File: config.mk
export PLATFORM = asap7
export DESIGN_NAME = alu_op_sequencer
export DESIGN_NICKNAME = d
export VERILOG_FILES = /design/src/rtl/alu_pkg.sv /design/src/rtl/alu_op_sequencer_sync_fifo.sv /design/src/rtl/alu_op_sequencer.sv
export SDC_FILE = /design/constraint.sdc
export NUM_CORES = 1
export LEC_CHECK = 0
export ABC_AREA = 0
export CAP_MARGIN = 20
export CORE_MARGIN = 1
export CORE_UTILIZATION = 35
export CORNER = TC
export CTS_CLUSTER_DIAMETER = 50
export DETAILED_ROUTE_END_ITERATION = 8
export DONT_BUFFER_PORTS = 1
export PLACE_DENSITY_LB_ADDON = 0.05
export SETUP_SLACK_MARGIN = 10.0
export SLEW_MARGIN = 5
export SYNTH_ARGS = -nofsm -noshare
export SYNTH_HDL_FRONTEND = slang
export SYNTH_SLANG_ARGS = --single-unit
File: constraint.sdc
# times in ps, capacitances in fF
create_clock -name clk -period 700 [get_ports clk]
set_input_delay 210 -clock clk [delete_from_list [all_inputs] [get_ports clk]]
set_output_delay 210 -clock clk [all_outputs]
set_load 2 [all_outputs]
File: src/rtl/alu_pkg.sv
// ---------------------------------------------------------------------------
// alu_pkg
// Shared definitions for the ALU operation sequencer:
//   - 4-bit opcode constants OP_ADD .. OP_SWP
//   - bit positions of the {Y,B,A} destination mask
//   - width of one buffered instruction ({dst, op})
//   - FSM state encoding for the issue sequencer
// ---------------------------------------------------------------------------
package alu_pkg;

  localparam logic [3:0] OP_ADD  = 4'd0;
  localparam logic [3:0] OP_SUB  = 4'd1;
  localparam logic [3:0] OP_SHL  = 4'd2;
  localparam logic [3:0] OP_SHR  = 4'd3;
  localparam logic [3:0] OP_CMP  = 4'd4;
  localparam logic [3:0] OP_AND  = 4'd5;
  localparam logic [3:0] OP_OR   = 4'd6;
  localparam logic [3:0] OP_XOR  = 4'd7;
  localparam logic [3:0] OP_NAND = 4'd8;
  localparam logic [3:0] OP_NOR  = 4'd9;
  localparam logic [3:0] OP_XNOR = 4'd10;
  localparam logic [3:0] OP_NOT  = 4'd11;
  localparam logic [3:0] OP_INV  = 4'd12;
  localparam logic [3:0] OP_NEG  = 4'd13;
  localparam logic [3:0] OP_STO  = 4'd14;
  localparam logic [3:0] OP_SWP  = 4'd15;

  // Destination mask bit positions, mask is packed as {Y,B,A}
  localparam int DST_A = 0;
  localparam int DST_B = 1;
  localparam int DST_Y = 2;

  // One buffered instruction is {dst[2:0], op[3:0]}
  localparam int INSTR_W = 7;

  typedef enum logic [1:0] {
    ST_IDLE  = 2'd0,
    ST_ISSUE = 2'd1,
    ST_SWP2  = 2'd2
  } seq_state_t;

endpackage

File: src/rtl/alu_op_sequencer_sync_fifo.sv
// ---------------------------------------------------------------------------
// sync_fifo
// Small synchronous FIFO with first-word fall-through read data.
// Ports:
//   clk, reset      - clock and synchronous active-high reset (empties FIFO)
//   i_push          - write i_pushData when not full
//   i_pushData      - entry to store
//   i_pop           - advance the read pointer when not empty
//   o_popData       - entry at the head of the FIFO (valid when !o_empty)
//   o_full, o_empty - occupancy flags, derived from the registered count
// ---------------------------------------------------------------------------
module sync_fifo #(
  parameter int WIDTH = 7,
  parameter int DEPTH = 4
) (
  input  logic             clk,
  input  logic             reset,
  input  logic             i_push,
  input  logic [WIDTH-1:0] i_pushData,
  input  logic             i_pop,
  output logic [WIDTH-1:0] o_popData,
  output logic             o_full,
  output logic             o_empty
);

  localparam int AW = (DEPTH > 1) ? $clog2(DEPTH) : 1;
  localparam logic [AW:0] DEPTH_CNT = (AW+1)'(DEPTH);

  logic [WIDTH-1:0] r_mem [DEPTH];
  logic [AW-1:0]    r_wrPtr;
  logic [AW-1:0]    r_rdPtr;
  logic [AW:0]      r_count;
  logic             w_doPush;
  logic             w_doPop;

  // Full is taken from the registered count only, so a pop in the same
  // cycle never opens a slot for that cycle's push.
  assign o_full    = (r_count == DEPTH_CNT);
  assign o_empty   = (r_count == '0);
  assign w_doPush  = i_push && !o_full;
  assign w_doPop   = i_pop && !o_empty;
  assign o_popData = r_mem[r_rdPtr];

  // Storage array; contents need no reset because the count gates reads.
  always_ff @(posedge clk) begin
    if (w_doPush) begin
      r_mem[r_wrPtr] <= i_pushData;
    end
  end

  // Pointers wrap naturally because the depth is a power of two.
  always_ff @(posedge clk) begin
    if (reset) begin
      r_wrPtr <= '0;
      r_rdPtr <= '0;
      r_count <= '0;
    end else begin
      if (w_doPush) begin
        r_wrPtr <= r_wrPtr + 1'b1;
      end
      if (w_doPop) begin
        r_rdPtr <= r_rdPtr + 1'b1;
      end
      case ({w_doPush, w_doPop})
        2'b10:   r_count <= r_count + 1'b1;
        2'b01:   r_count <= r_count - 1'b1;
        default: r_count <= r_count;
      endcase
    end
  end

endmodule

File: src/rtl/alu_op_sequencer.sv
// ---------------------------------------------------------------------------
// alu_op_sequencer
// Buffers ALU instructions and issues them, one per cycle, to the A/B/Y
// mux-register datapath. SWP is issued in two phases (A then B) and CMP
// always writes Y only.
// Ports:
//   clk, reset        - clock and synchronous active-high reset
//   instr_valid/ready - instruction handshake (ready = FIFO not full)
//   instr_op          - 4-bit opcode
//   instr_dst         - destination mask {Y,B,A}
//   stall             - blocks new issues while high
//   sel_A/B/Y         - registered mux selects
//   enable_A/B/Y      - registered write enables
//   busy              - FIFO non-empty or an instruction in flight
//   done              - one-cycle pulse per retired instruction
//   retired_count     - wrapping count of retired instructions
// ---------------------------------------------------------------------------
module alu_op_sequencer
  import alu_pkg::*;
#(
  parameter int FIFO_DEPTH = 4,
  parameter int CNT_W      = 8
) (
  input  logic             clk,
  input  logic             reset,
  input  logic             instr_valid,
  output logic             instr_ready,
  input  logic [3:0]       instr_op,
  input  logic [2:0]       instr_dst,
  input  logic             stall,
  output logic [3:0]       sel_A,
  output logic [3:0]       sel_B,
  output logic [3:0]       sel_Y,
  output logic             enable_A,
  output logic             enable_B,
  output logic             enable_Y,
  output logic             busy,
  output logic             done,
  output logic [CNT_W-1:0] retired_count
);

  seq_state_t       r_state;
  logic [3:0]       r_sel;
  logic [2:0]       r_en;
  logic             r_done;
  logic             r_isSwp;
  logic             r_swpEnB;
  logic [CNT_W-1:0] r_retired;

  seq_state_t       w_nextState;
  logic [3:0]       w_nextSel;
  logic [2:0]       w_nextEn;
  logic             w_nextDone;
  logic             w_nextIsSwp;
  logic             w_nextSwpEnB;
  logic             w_pop;
  logic             w_push;
  logic             w_fifoFull;
  logic             w_fifoEmpty;
  logic [INSTR_W-1:0] w_head;
  logic [3:0]       w_headOp;
  logic [2:0]       w_headDst;

  // Enables for the first (or only) issue cycle of an instruction.
  // CMP always targets Y; SWP writes only A in its first phase.
  function automatic logic [2:0] decodeEnables(input logic [3:0] op,
                                               input logic [2:0] dst);
    logic [2:0] en;
    en = dst;
    if (op == OP_CMP) begin
      en = 3'b000;
      en[DST_Y] = 1'b1;
    end else if (op == OP_SWP) begin
      en = 3'b000;
      en[DST_A] = dst[DST_A];
    end
    return en;
  endfunction

  assign w_push      = instr_valid && !w_fifoFull;
  assign instr_ready = !w_fifoFull;
  assign w_headOp    = w_head[3:0];
  assign w_headDst   = w_head[6:4];

  sync_fifo #(
    .WIDTH (INSTR_W),
    .DEPTH (FIFO_DEPTH)
  ) u_fifo (
    .clk        (clk),
    .reset      (reset),
    .i_push     (w_push),
    .i_pushData ({instr_dst, instr_op}),
    .i_pop      (w_pop),
    .o_popData  (w_head),
    .o_full     (w_fifoFull),
    .o_empty    (w_fifoEmpty)
  );

  // Next-state and next-output decode. The first phase of a SWP always
  // moves on to its second phase, even under stall; every other state is
  // a pop decision point where stall and FIFO occupancy decide whether a
  // new instruction issues. When nothing issues the selects hold.
  always_comb begin
    w_nextState  = r_state;
    w_nextSel    = r_sel;
    w_nextEn     = 3'b000;
    w_nextDone   = 1'b0;
    w_nextIsSwp  = r_isSwp;
    w_nextSwpEnB = r_swpEnB;
    w_pop        = 1'b0;

    if (r_state == ST_ISSUE && r_isSwp) begin
      w_nextState       = ST_SWP2;
      w_nextSel         = OP_SWP;
      w_nextEn[DST_B]   = r_swpEnB;
      w_nextDone        = 1'b1;
      w_nextIsSwp       = 1'b0;
    end else if (!w_fifoEmpty && !stall) begin
      w_pop        = 1'b1;
      w_nextState  = ST_ISSUE;
      w_nextSel    = w_headOp;
      w_nextEn     = decodeEnables(w_headOp, w_headDst);
      w_nextDone   = (w_headOp != OP_SWP);
      w_nextIsSwp  = (w_headOp == OP_SWP);
      w_nextSwpEnB = w_headDst[DST_B];
    end else begin
      w_nextState  = ST_IDLE;
    end
  end

  // State and output registers. The retired counter advances together
  // with the registered done pulse so both become visible in the same cycle.
  always_ff @(posedge clk) begin
    if (reset) begin
      r_state   <= ST_IDLE;
      r_sel     <= 4'd0;
      r_en      <= 3'b000;
      r_done    <= 1'b0;
      r_isSwp   <= 1'b0;
      r_swpEnB  <= 1'b0;
      r_retired <= '0;
    end else begin
      r_state   <= w_nextState;
      r_sel     <= w_nextSel;
      r_en      <= w_nextEn;
      r_done    <= w_nextDone;
      r_isSwp   <= w_nextIsSwp;
      r_swpEnB  <= w_nextSwpEnB;
      r_retired <= r_retired + CNT_W'(w_nextDone);
    end
  end

  assign sel_A         = r_sel;
  assign sel_B         = r_sel;
  assign sel_Y         = r_sel;
  assign enable_A      = r_en[DST_A];
  assign enable_B      = r_en[DST_B];
  assign enable_Y      = r_en[DST_Y];
  assign done          = r_done;
  assign retired_count = r_retired;
  assign busy          = !w_fifoEmpty || (r_state != ST_IDLE);

endmodule

==> metrics.txt, run 1 <==
netlist area before placement 37.9 um^2; share of the yosys chip area belonging to registers 0.439; placed cell area 38.2 um^2; overall die height 12.4 um; routability congestion estimate from global placement 0.501; number of nets produced by synthesis 312; total power draw 0.328 mW; number of warning messages in the yosys log 1; power per cell area 8240 nW/um^2; CTS-repair resized insts 0; static leakage 31.9 nW; Critical Path Sink Type output pin; number of nets with antenna violations after detailed routing 0; number of global-route vias before repair 2138; CTS HTree Levels 3; P&R area growth vs syn 5.27%; number of storage elements in the synthesis netlist 57; final sum of negative setup slack 0 ps; placeable core area 106 um^2; post-cts hold buffer count 0; per-cell routed wire length 1.73 um; Worst Hold Slack 65.7 ps; instance count along the most critical hold path 2; cell at the root of the clock tree BUFx2_ASAP7_75t_R; number of nets in the final layout 302; Filler Cells Inserted 550; gr usage total 0.0561; post-route clock period utilization 0.622; worst-margin pin slew 198 ps; cell row count 38; number of iterations in the first detailed-routing pass 3; Final setup viols 0; top achievable clock speed 2300 MHz; switching fraction of total power 0.301; DRC 0; clock slew seen by the registers of the worst setup and hold paths 30 ps; number of instances in the synthesized netlist 301; post-layout utilization of the core 0.375; crit path DAT 226 ps; number of sinks on the clock net 57; # port buffers 0; worst-case setup margin in the final layout 264 ps; iteration-0 DRC count of the detailed router 42; fin. max-slew vios 0; critical path fanouts, max 6; Worst Skew 5.29 ps; count of vias placed by the detailed router 2199; Top-Level Pins 37; chip width 12.4 um; clock latency reported for the late side of the worst-skew pair 62 ps; unrepaired setup endpoints after global routing no; max-cap violation count 0; clk buf depth 2; count of different cell masters after synthesis 26; part of the total power dissipated in sequential elements 0.485; Data required, critical path 490 ps; final instance area 39.9 um^2; half-perimeter wire length of the detailed placement result 444 um; DP Worst Slack 314 ps; die area 154 um^2; peak supply drop 2090 uV; clock tree from TritonCTS done; minimum period implied by the final worst setup slack 436 ps; final count of hold timing violations 0; status completed; Max transition margin 0.380; clock group share of total power 0.222; Initial Util 0.356; number of buffers added for setup after CTS 0; DRT Wirelength 642 um; Sw Pwr 0.0989 mW; average via count per standard cell 5.91; total overflow reported by the global router 0; placed insts 356; final cell count without fillers 372; type of the most critical hold path reg2reg; category of the critical setup timing path reg2out; part of the power in combinational logic 0.293; final antenna diode count 0; mean instance size in the synthesized netlist 0.126 um^2; number of cells on the worst reg-to-reg path 7; maximum number of pins on one net before global-route repair 26; global-route wire length before repair 1050 um; Inserted Clock Buffers 9; Cell Int Power 0.230 mW; proportion of layout cells with a drive suffix above 1 0.233; Worst Setup Start Kind flip-flop
==> layout by cell type (no fill, tap or decap), types with 11 or more instances in the layout <==
master	n
DFFHQNx1_ASAP7_75t_R	57
OA211x2_ASAP7_75t_R	12
NOR2x1_ASAP7_75t_R	34
INVx1_ASAP7_75t_R	39
AND2x2_ASAP7_75t_R	12
BUFx2_ASAP7_75t_R	11
OR3x1_ASAP7_75t_R	11
AND3x1_ASAP7_75t_R	13
AO21x1_ASAP7_75t_R	36
NAND2x1_ASAP7_75t_R	20
==> routing by layer <==
layer | wire length [um] | global-route usage
M4 | 49 | 0.0234
M2 | 276 | 0.124
M7 | 0 | 0
M3 | 289 | 0.104
M6 | 0 | 0
M5 | 27 | 0.0264
==> registers in the layout, summed over array words and instances, names as in the netlist, named ones only <==
name            cells
u_fifo.r_mem       28
retired_count       8
r_swpEnB            1
u_fifo.r_wrPtr      2
r_isSwp             1
sel_A               4
r_en                3
done                1
u_fifo.r_rdPtr      2
r_state             2
u_fifo.r_count      3
==> worst paths after layout <==
kind / slack (ps) / end / from
worst max-delay path: 264 / busy / u_fifo.r_count[0]$_SDFFE_PP0P_
worst min-delay path: 66 / r_en[1]$_SDFF_PP0_ / r_swpEnB$_SDFFE_PP0P_
worst max register to register: 323 / retired_count[7]$_SDFF_PP0_ / flip-flop
worst min register to register: 66 / r_en[1]$_SDFF_PP0_ / r_swpEnB$_SDFFE_PP0P_
==> worst max-delay path, stage by stage, from the launching register on <==
cell                  delay, ps
DFFHQNx1_ASAP7_75t_R         78
AND3x1_ASAP7_75t_R           43
AND3x1_ASAP7_75t_R           29
INVx1_ASAP7_75t_R            14
==> cell families after synthesis <==
family / synth area share
xor+xnor: 0.0308
compound gates: 0.194
buf+inv: 0.0943
simple gates: 0.242
flops: 0.439
==> power by group through the flow <==
stage	combinational, mW	clock, mW	sequential (mW)
floorplan	0.0969	0	0.161
global placement	0.0966	0	0.164
detailed placement	0.0968	0	0.164
CTS	0.0972	0.0748	0.160
global route	0.102	0.0782	0.162
finish	0.0961	0.0730	0.159
==> cells in the mapped netlist <==
cell type / n / area [um^2]
OAI22x1_ASAP7_75t_R: 1 / 0.146
AND3x1_ASAP7_75t_R: 13 / 1.14
NAND2x1_ASAP7_75t_R: 20 / 1.75
AO21x1_ASAP7_75t_R: 36 / 3.15
AND2x2_ASAP7_75t_R: 12 / 1.05
AOI21x1_ASAP7_75t_R: 4 / 0.467
BUFx12f_ASAP7_75t_R: 1 / 0.262
BUFx3_ASAP7_75t_R: 2 / 0.175
BUFx4f_ASAP7_75t_R: 1 / 0.117
INVx1_ASAP7_75t_R: 39 / 1.71
NOR2x1_ASAP7_75t_R: 34 / 2.97
DFFHQNx1_ASAP7_75t_R: 57 / 16.6
OR2x2_ASAP7_75t_R: 10 / 0.875
BUFx2_ASAP7_75t_R: 16 / 1.17
XNOR2x1_ASAP7_75t_R: 3 / 0.525
AND4x1_ASAP7_75t_R: 2 / 0.204
AO21x2_ASAP7_75t_R: 4 / 0.408
OR4x1_ASAP7_75t_R: 1 / 0.102
XNOR2x2_ASAP7_75t_R: 4 / 0.642
OA21x2_ASAP7_75t_R: 9 / 0.919
OAI21x1_ASAP7_75t_R: 6 / 0.700
OA222x2_ASAP7_75t_R: 1 / 0.175
BUFx6f_ASAP7_75t_R: 1 / 0.146
OR3x1_ASAP7_75t_R: 11 / 0.962
OA211x2_ASAP7_75t_R: 12 / 1.40
AND3x2_ASAP7_75t_R: 1 / 0.102
==> layout make-up <==
type	count	area, um^2	share of cell area
inverters	39	1.71	0.0428
flip-flops and latches	57	16.6	0.417
clock buffers	16	1.65	0.0413
multi-input cells	184	17.7	0.444
well taps	76	2.22	0.0556
(Power assumes the default switching activity.)
==> run 2, diff against run 1 <==
==> constraint.sdc (replaced) <==
# times in ps, capacitances in fF
create_clock -name clk -period 450 [get_ports clk]
set_input_delay 135 -clock clk [delete_from_list [all_inputs] [get_ports clk]]
set_output_delay 135 -clock clk [all_outputs]
set_load 2 [all_outputs]
==> run 2 against run 1 <==
  * Sequential share of layout area shrank 0.33 points
  * Flip-flop and latch count did not move
  * Sequential power increased by 56%
  * Critical path depth stayed put
  * Combinational power up 56%
  * Largest cell class unchanged
  * Highest routed layer unchanged
==> metrics.txt, run 2 (same netlist as run 1, synthesis figures left out) <==
cell at the root of the clock tree BUFx2_ASAP7_75t_R; Max transition margin 0.550; clock latency reported for the late side of the worst-skew pair 62 ps; chip width 12.4 um; type of the most critical hold path in2reg; category of the critical setup timing path reg2out; worst path bufs/invs 1; # port buffers 0; die area 154 um^2; post-route clock period utilization 0.798; P&R area growth vs syn 6.12%; top achievable clock speed 2780 MHz; Sw Pwr 0.158 mW; cell breakdown of the critical path AND3x1, AND3x1, INVx1; cell row count 38; peak supply drop 3180 uV; unrepaired setup endpoints after global routing no; clock group share of total power 0.243; half-perimeter wire length of the detailed placement result 447 um; number of sinks on the clock net 57; Initial Util 0.356; status completed; maximum number of pins on one net before global-route repair 21; Critical Path Sink Type output pin; total overflow reported by the global router 0; power per cell area 13100 nW/um^2; final sum of negative setup slack 0 ps; most frequent standard cell in the layout excluding fill and tap cells DFFHQNx1_ASAP7_75t_R; flip-flop count of the largest register after layout 28; overall die height 12.4 um; fin. max-slew vios 0; placeable core area 106 um^2; crit path DAT 224 ps; Worst Setup Start Kind flip-flop; per-cell routed wire length 1.66 um; number of iterations in the first detailed-routing pass 4; Worst Skew 6.21 ps; Top-Level Pins 37; static leakage 32.5 nW; number of nets in the final layout 303; post-cts hold buffer count 0; post-layout utilization of the core 0.378; worst-margin pin slew 144 ps; iteration-0 DRC count of the detailed router 33; proportion of layout cells with a drive suffix above 1 0.236; cell family with most CP delay flip-flops; global-route wire length before repair 1030 um; part of the total power dissipated in sequential elements 0.471; final count of hold timing violations 0; Final setup viols 0; DRT Wirelength 620 um; average via count per standard cell 5.85; count of vias placed by the detailed router 2183; Inserted Clock Buffers 9; Data required, critical path 315 ps; CTS HTree Levels 3; gr usage total 0.0538; DRC 0; routability congestion estimate from global placement 0.508; Critical Path Max Stage Delay 78 ps; slowest cell on the critical path DFFHQNx1_ASAP7_75t_R; clock slew seen by the registers of the worst setup and hold paths 34 ps; number of buffers added for setup after CTS 0; commonest cells after routing, fill and taps aside 57 x DFFHQNx1_ASAP7_75t_R, 39 x INVx1_ASAP7_75t_R, 36 x AO21x1_ASAP7_75t_R; clock tree from TritonCTS done; CTS-repair resized insts 0; critical path fanouts, max 6; switching fraction of total power 0.301; final antenna diode count 0; Cell Int Power 0.367 mW; clk buf depth 2; number of global-route vias before repair 2170; minimum period implied by the final worst setup slack 359 ps; number of nets with antenna violations after detailed routing 0; cell type with the highest occurrence count on the critical path AND3x1_ASAP7_75t_R; Largest Register u_fifo.r_mem; part of the power in combinational logic 0.286; max-cap violation count 0
[run 2: per-layer routing]
metal | vias to the layer above | global-route usage | wire, um
M7 | - | 0 | 0
M2 | 1132 | 0.120 | 280
M6 | 0 | 0 | 0
M1 | 945 | - | -
M5 | 0 | 0.0229 | 24
M3 | 72 | 0.101 | 274
M4 | 34 | 0.0221 | 40
[run 2: cell type report]
class / count / area (um^2)
fill: 535 / 66.2
multi-input combinational: 184 / 17.7
sequential: 57 / 16.6
tap: 76 / 2.22
clock buffer: 14 / 1.74
inverter: 39 / 1.71
clock inverter: 2 / 0.146
timing repair buffer: 1 / 0.0875
[run 2: power groups by stage]
stage / registers (mW) / clock network [mW] / logic [mW]
6_report: 0.248 / 0.128 / 0.150
5_1_grt: 0.251 / 0.137 / 0.161
4_1_cts: 0.248 / 0.131 / 0.152
3_5_place_dp: 0.255 / 0 / 0.151
3_3_place_gp: 0.256 / 0 / 0.152
2_1_floorplan: 0.250 / 0 / 0.151
[run 2: worst paths after layout]
path | start | to | slack, ps | cells past startpoint
worst min register to register | r_isSwp$_SDFFE_PP0P_ | r_isSwp$_SDFFE_PP0P_ | 65 | 2
worst max-delay path | u_fifo.r_count[0]$_SDFFE_PP0P_ | busy | 91 | 3
worst max register to register | flip-flop | retired_count[7]$_SDFF_PP0_ | 116 | 7
worst min-delay path | reset | sel_A[2]$_SDFFE_PP0P_ | 62 | 1
[run 2: stage by stage]
step | cell area, um^2 | worst slack [ps] | hold WS, ps | std cells | total power [mW]
after CTS | 40.2 | 84.6 | 59.2 | 373 | 0.532
after global routing | 40.2 | 75.7 | 54.3 | 373 | 0.549
after detailed placement | 38.3 | 117 | 65.9 | 357 | 0.406
final | 40.2 | 90.7 | 61.8 | 373 | 0.526
after global placement | 38.3 | 121 | 65.7 | 357 | 0.407
after floorplan | 37.9 | 141 | 64.3 | 301 | 0.401
==> run 3, diff against run 2 <==
==> constraint.sdc (replaced) <==
# times in ps, capacitances in fF
create_clock -name clk -period 360 [get_ports clk]
set_input_delay 108 -clock clk [delete_from_list [all_inputs] [get_ports clk]]
set_output_delay 108 -clock clk [all_outputs]
set_load 2 [all_outputs]
==> run 3 against run 2 <==
  * Setup slack lost 63 ps
  * Sequential share of layout area is the same
  * First-iteration DRC count grew 110%
  * Clock power shrank 8%
  * Global-route usage grew 0.18 points
  * Utilization is the same
  * Worst hold slack lost 29 ps
  * Clock skew shrank 0.17 ps
  * Register-to-register slack lost 65 ps
==> metrics.txt, run 3 (same netlist as run 1, synthesis figures left out) <==
status completed; Worst Skew 6.04 ps; number of nets with antenna violations after detailed routing 0; number of buffers added for setup after CTS 0; DP Worst Slack 51.5 ps; number of iterations in the first detailed-routing pass 2; half-perimeter wire length of the detailed placement result 472 um; category of the critical setup timing path reg2out; count of vias placed by the detailed router 2276; clock slew seen by the registers of the worst setup and hold paths 31 ps; number of nets in the final layout 310; placed cell area 38.9 um^2; fin. max-slew vios 0; worst-margin pin slew 141 ps; DRT Wirelength 656 um; commonest cells after routing, fill and taps aside 57 x DFFHQNx1_ASAP7_75t_R, 39 x INVx1_ASAP7_75t_R, 36 x AO21x1_ASAP7_75t_R; minimum period implied by the final worst setup slack 333 ps; flip-flop count of the largest register after layout 28; max-cap violation count 0; critical path fanouts, max 6; power per cell area 15400 nW/um^2; chip width 12.4 um; global-route wire length before repair 1040 um; Final setup viols 0; maximum number of pins on one net before global-route repair 17; cell breakdown of the critical path AND3x1, AND3x1, INVx1; Critical Path Max Stage Delay 77 ps; iteration-0 DRC count of the detailed router 70; type of the most critical hold path in2reg; cell at the root of the clock tree BUFx2_ASAP7_75t_R; crit path DAT 225 ps; Data required, critical path 252 ps; Worst Setup Start Kind flip-flop; number of sinks on the clock net 57; CTS-repair resized insts 0; total overflow reported by the global router 0; proportion of layout cells with a drive suffix above 1 0.251; final cell count without fillers 379; number of global-route vias before repair 2108; cell row count 38; per-cell routed wire length 1.73 um; placeable core area 106 um^2; static leakage 32.6 nW; gr usage total 0.0557; slowest cell on the critical path DFFHQNx1_ASAP7_75t_R; die area 154 um^2; clock latency reported for the late side of the worst-skew pair 62 ps; cell type with the highest occurrence count on the critical path AND3x1_ASAP7_75t_R; final count of hold timing violations 0; Critical Path Sink Type output pin; placed insts 364; Largest Register u_fifo.r_mem; unrepaired setup endpoints after global routing no; worst path bufs/invs 1; clk buf depth 2; final antenna diode count 0; top achievable clock speed 3010 MHz; final sum of negative setup slack 0 ps; Max transition margin 0.561; final instance area 40.2 um^2; worst-case setup margin in the final layout 27.3 ps; average via count per standard cell 6.01; overall die height 12.4 um; cell family with most CP delay flip-flops; Inserted Clock Buffers 9; clock tree from TritonCTS done; P&R area growth vs syn 6.12%; Top-Level Pins 37; CTS HTree Levels 3; peak supply drop 3770 uV; post-layout utilization of the core 0.378; Initial Util 0.356; post-cts hold buffer count 0; most frequent standard cell in the layout excluding fill and tap cells DFFHQNx1_ASAP7_75t_R; DRC 0; post-route clock period utilization 0.924; # port buffers 0; routability congestion estimate from global placement 0.500
## run 3: routing by layer
metal,part of all wire,wire length (um),GRT usage,up-vias
M6,0,0,0,0
M3,0.45,292,0.0985,86
M4,0.075,49,0.0250,38
M2,0.44,289,0.129,1195
M1,-,-,-,957
M5,0.037,24,0.0231,0
M7,0,0,0,-
## run 3: where the power goes
group	leakage, nW	internal (mW)	switching [mW]
clock	1.35	0.0491	0.0685
combinational	18.4	0.103	0.0905
sequential	12.9	0.271	0.0368
## run 3: worst reg2reg max path, stage delays in order (launching register included)
cell,delay (ps)
DFFHQNx1_ASAP7_75t_R,59
BUFx3_ASAP7_75t_R,37
NAND2x1_ASAP7_75t_R,13
OA211x2_ASAP7_75t_R,39
OA222x2_ASAP7_75t_R,36
AO21x2_ASAP7_75t_R,34
AO21x2_ASAP7_75t_R,36
OAI21x1_ASAP7_75t_R,15
AND3x2_ASAP7_75t_R,29
## run 3: worst paths after layout
check,start,endpoint,slack [ps],depth (start not counted)
worst min register to register,u_fifo.r_rdPtr[0]$_SDFFE_PP0P_,flip-flop,65,2
worst max register to register,flip-flop,retired_count[7]$_SDFF_PP0_,51,8
worst min-delay path,reset,r_en[1]$_SDFF_PP0_,33,1
worst max-delay path,u_fifo.r_count[0]$_SDFFE_PP0P_,busy,27,3
## run 3: cell type report
class / instances / area (um^2)
clock inverters: 2 / 0.146
flip-flops and latches: 57 / 16.6
well taps: 76 / 2.22
inverters: 39 / 1.71
multi-input cells: 184 / 17.7
fillers: 548 / 66.2
clock buffers: 13 / 1.12
repair buffers: 8 / 0.700
## run 3: per-stage QoR
step / power [mW] / hold slack, ps
after floorplan: 0.501 / 64.3
after global placement: 0.512 / 66.2
after detailed placement: 0.512 / 65.8
after CTS: 0.625 / 30.8
after global routing: 0.646 / 25.4
final: 0.619 / 33.3
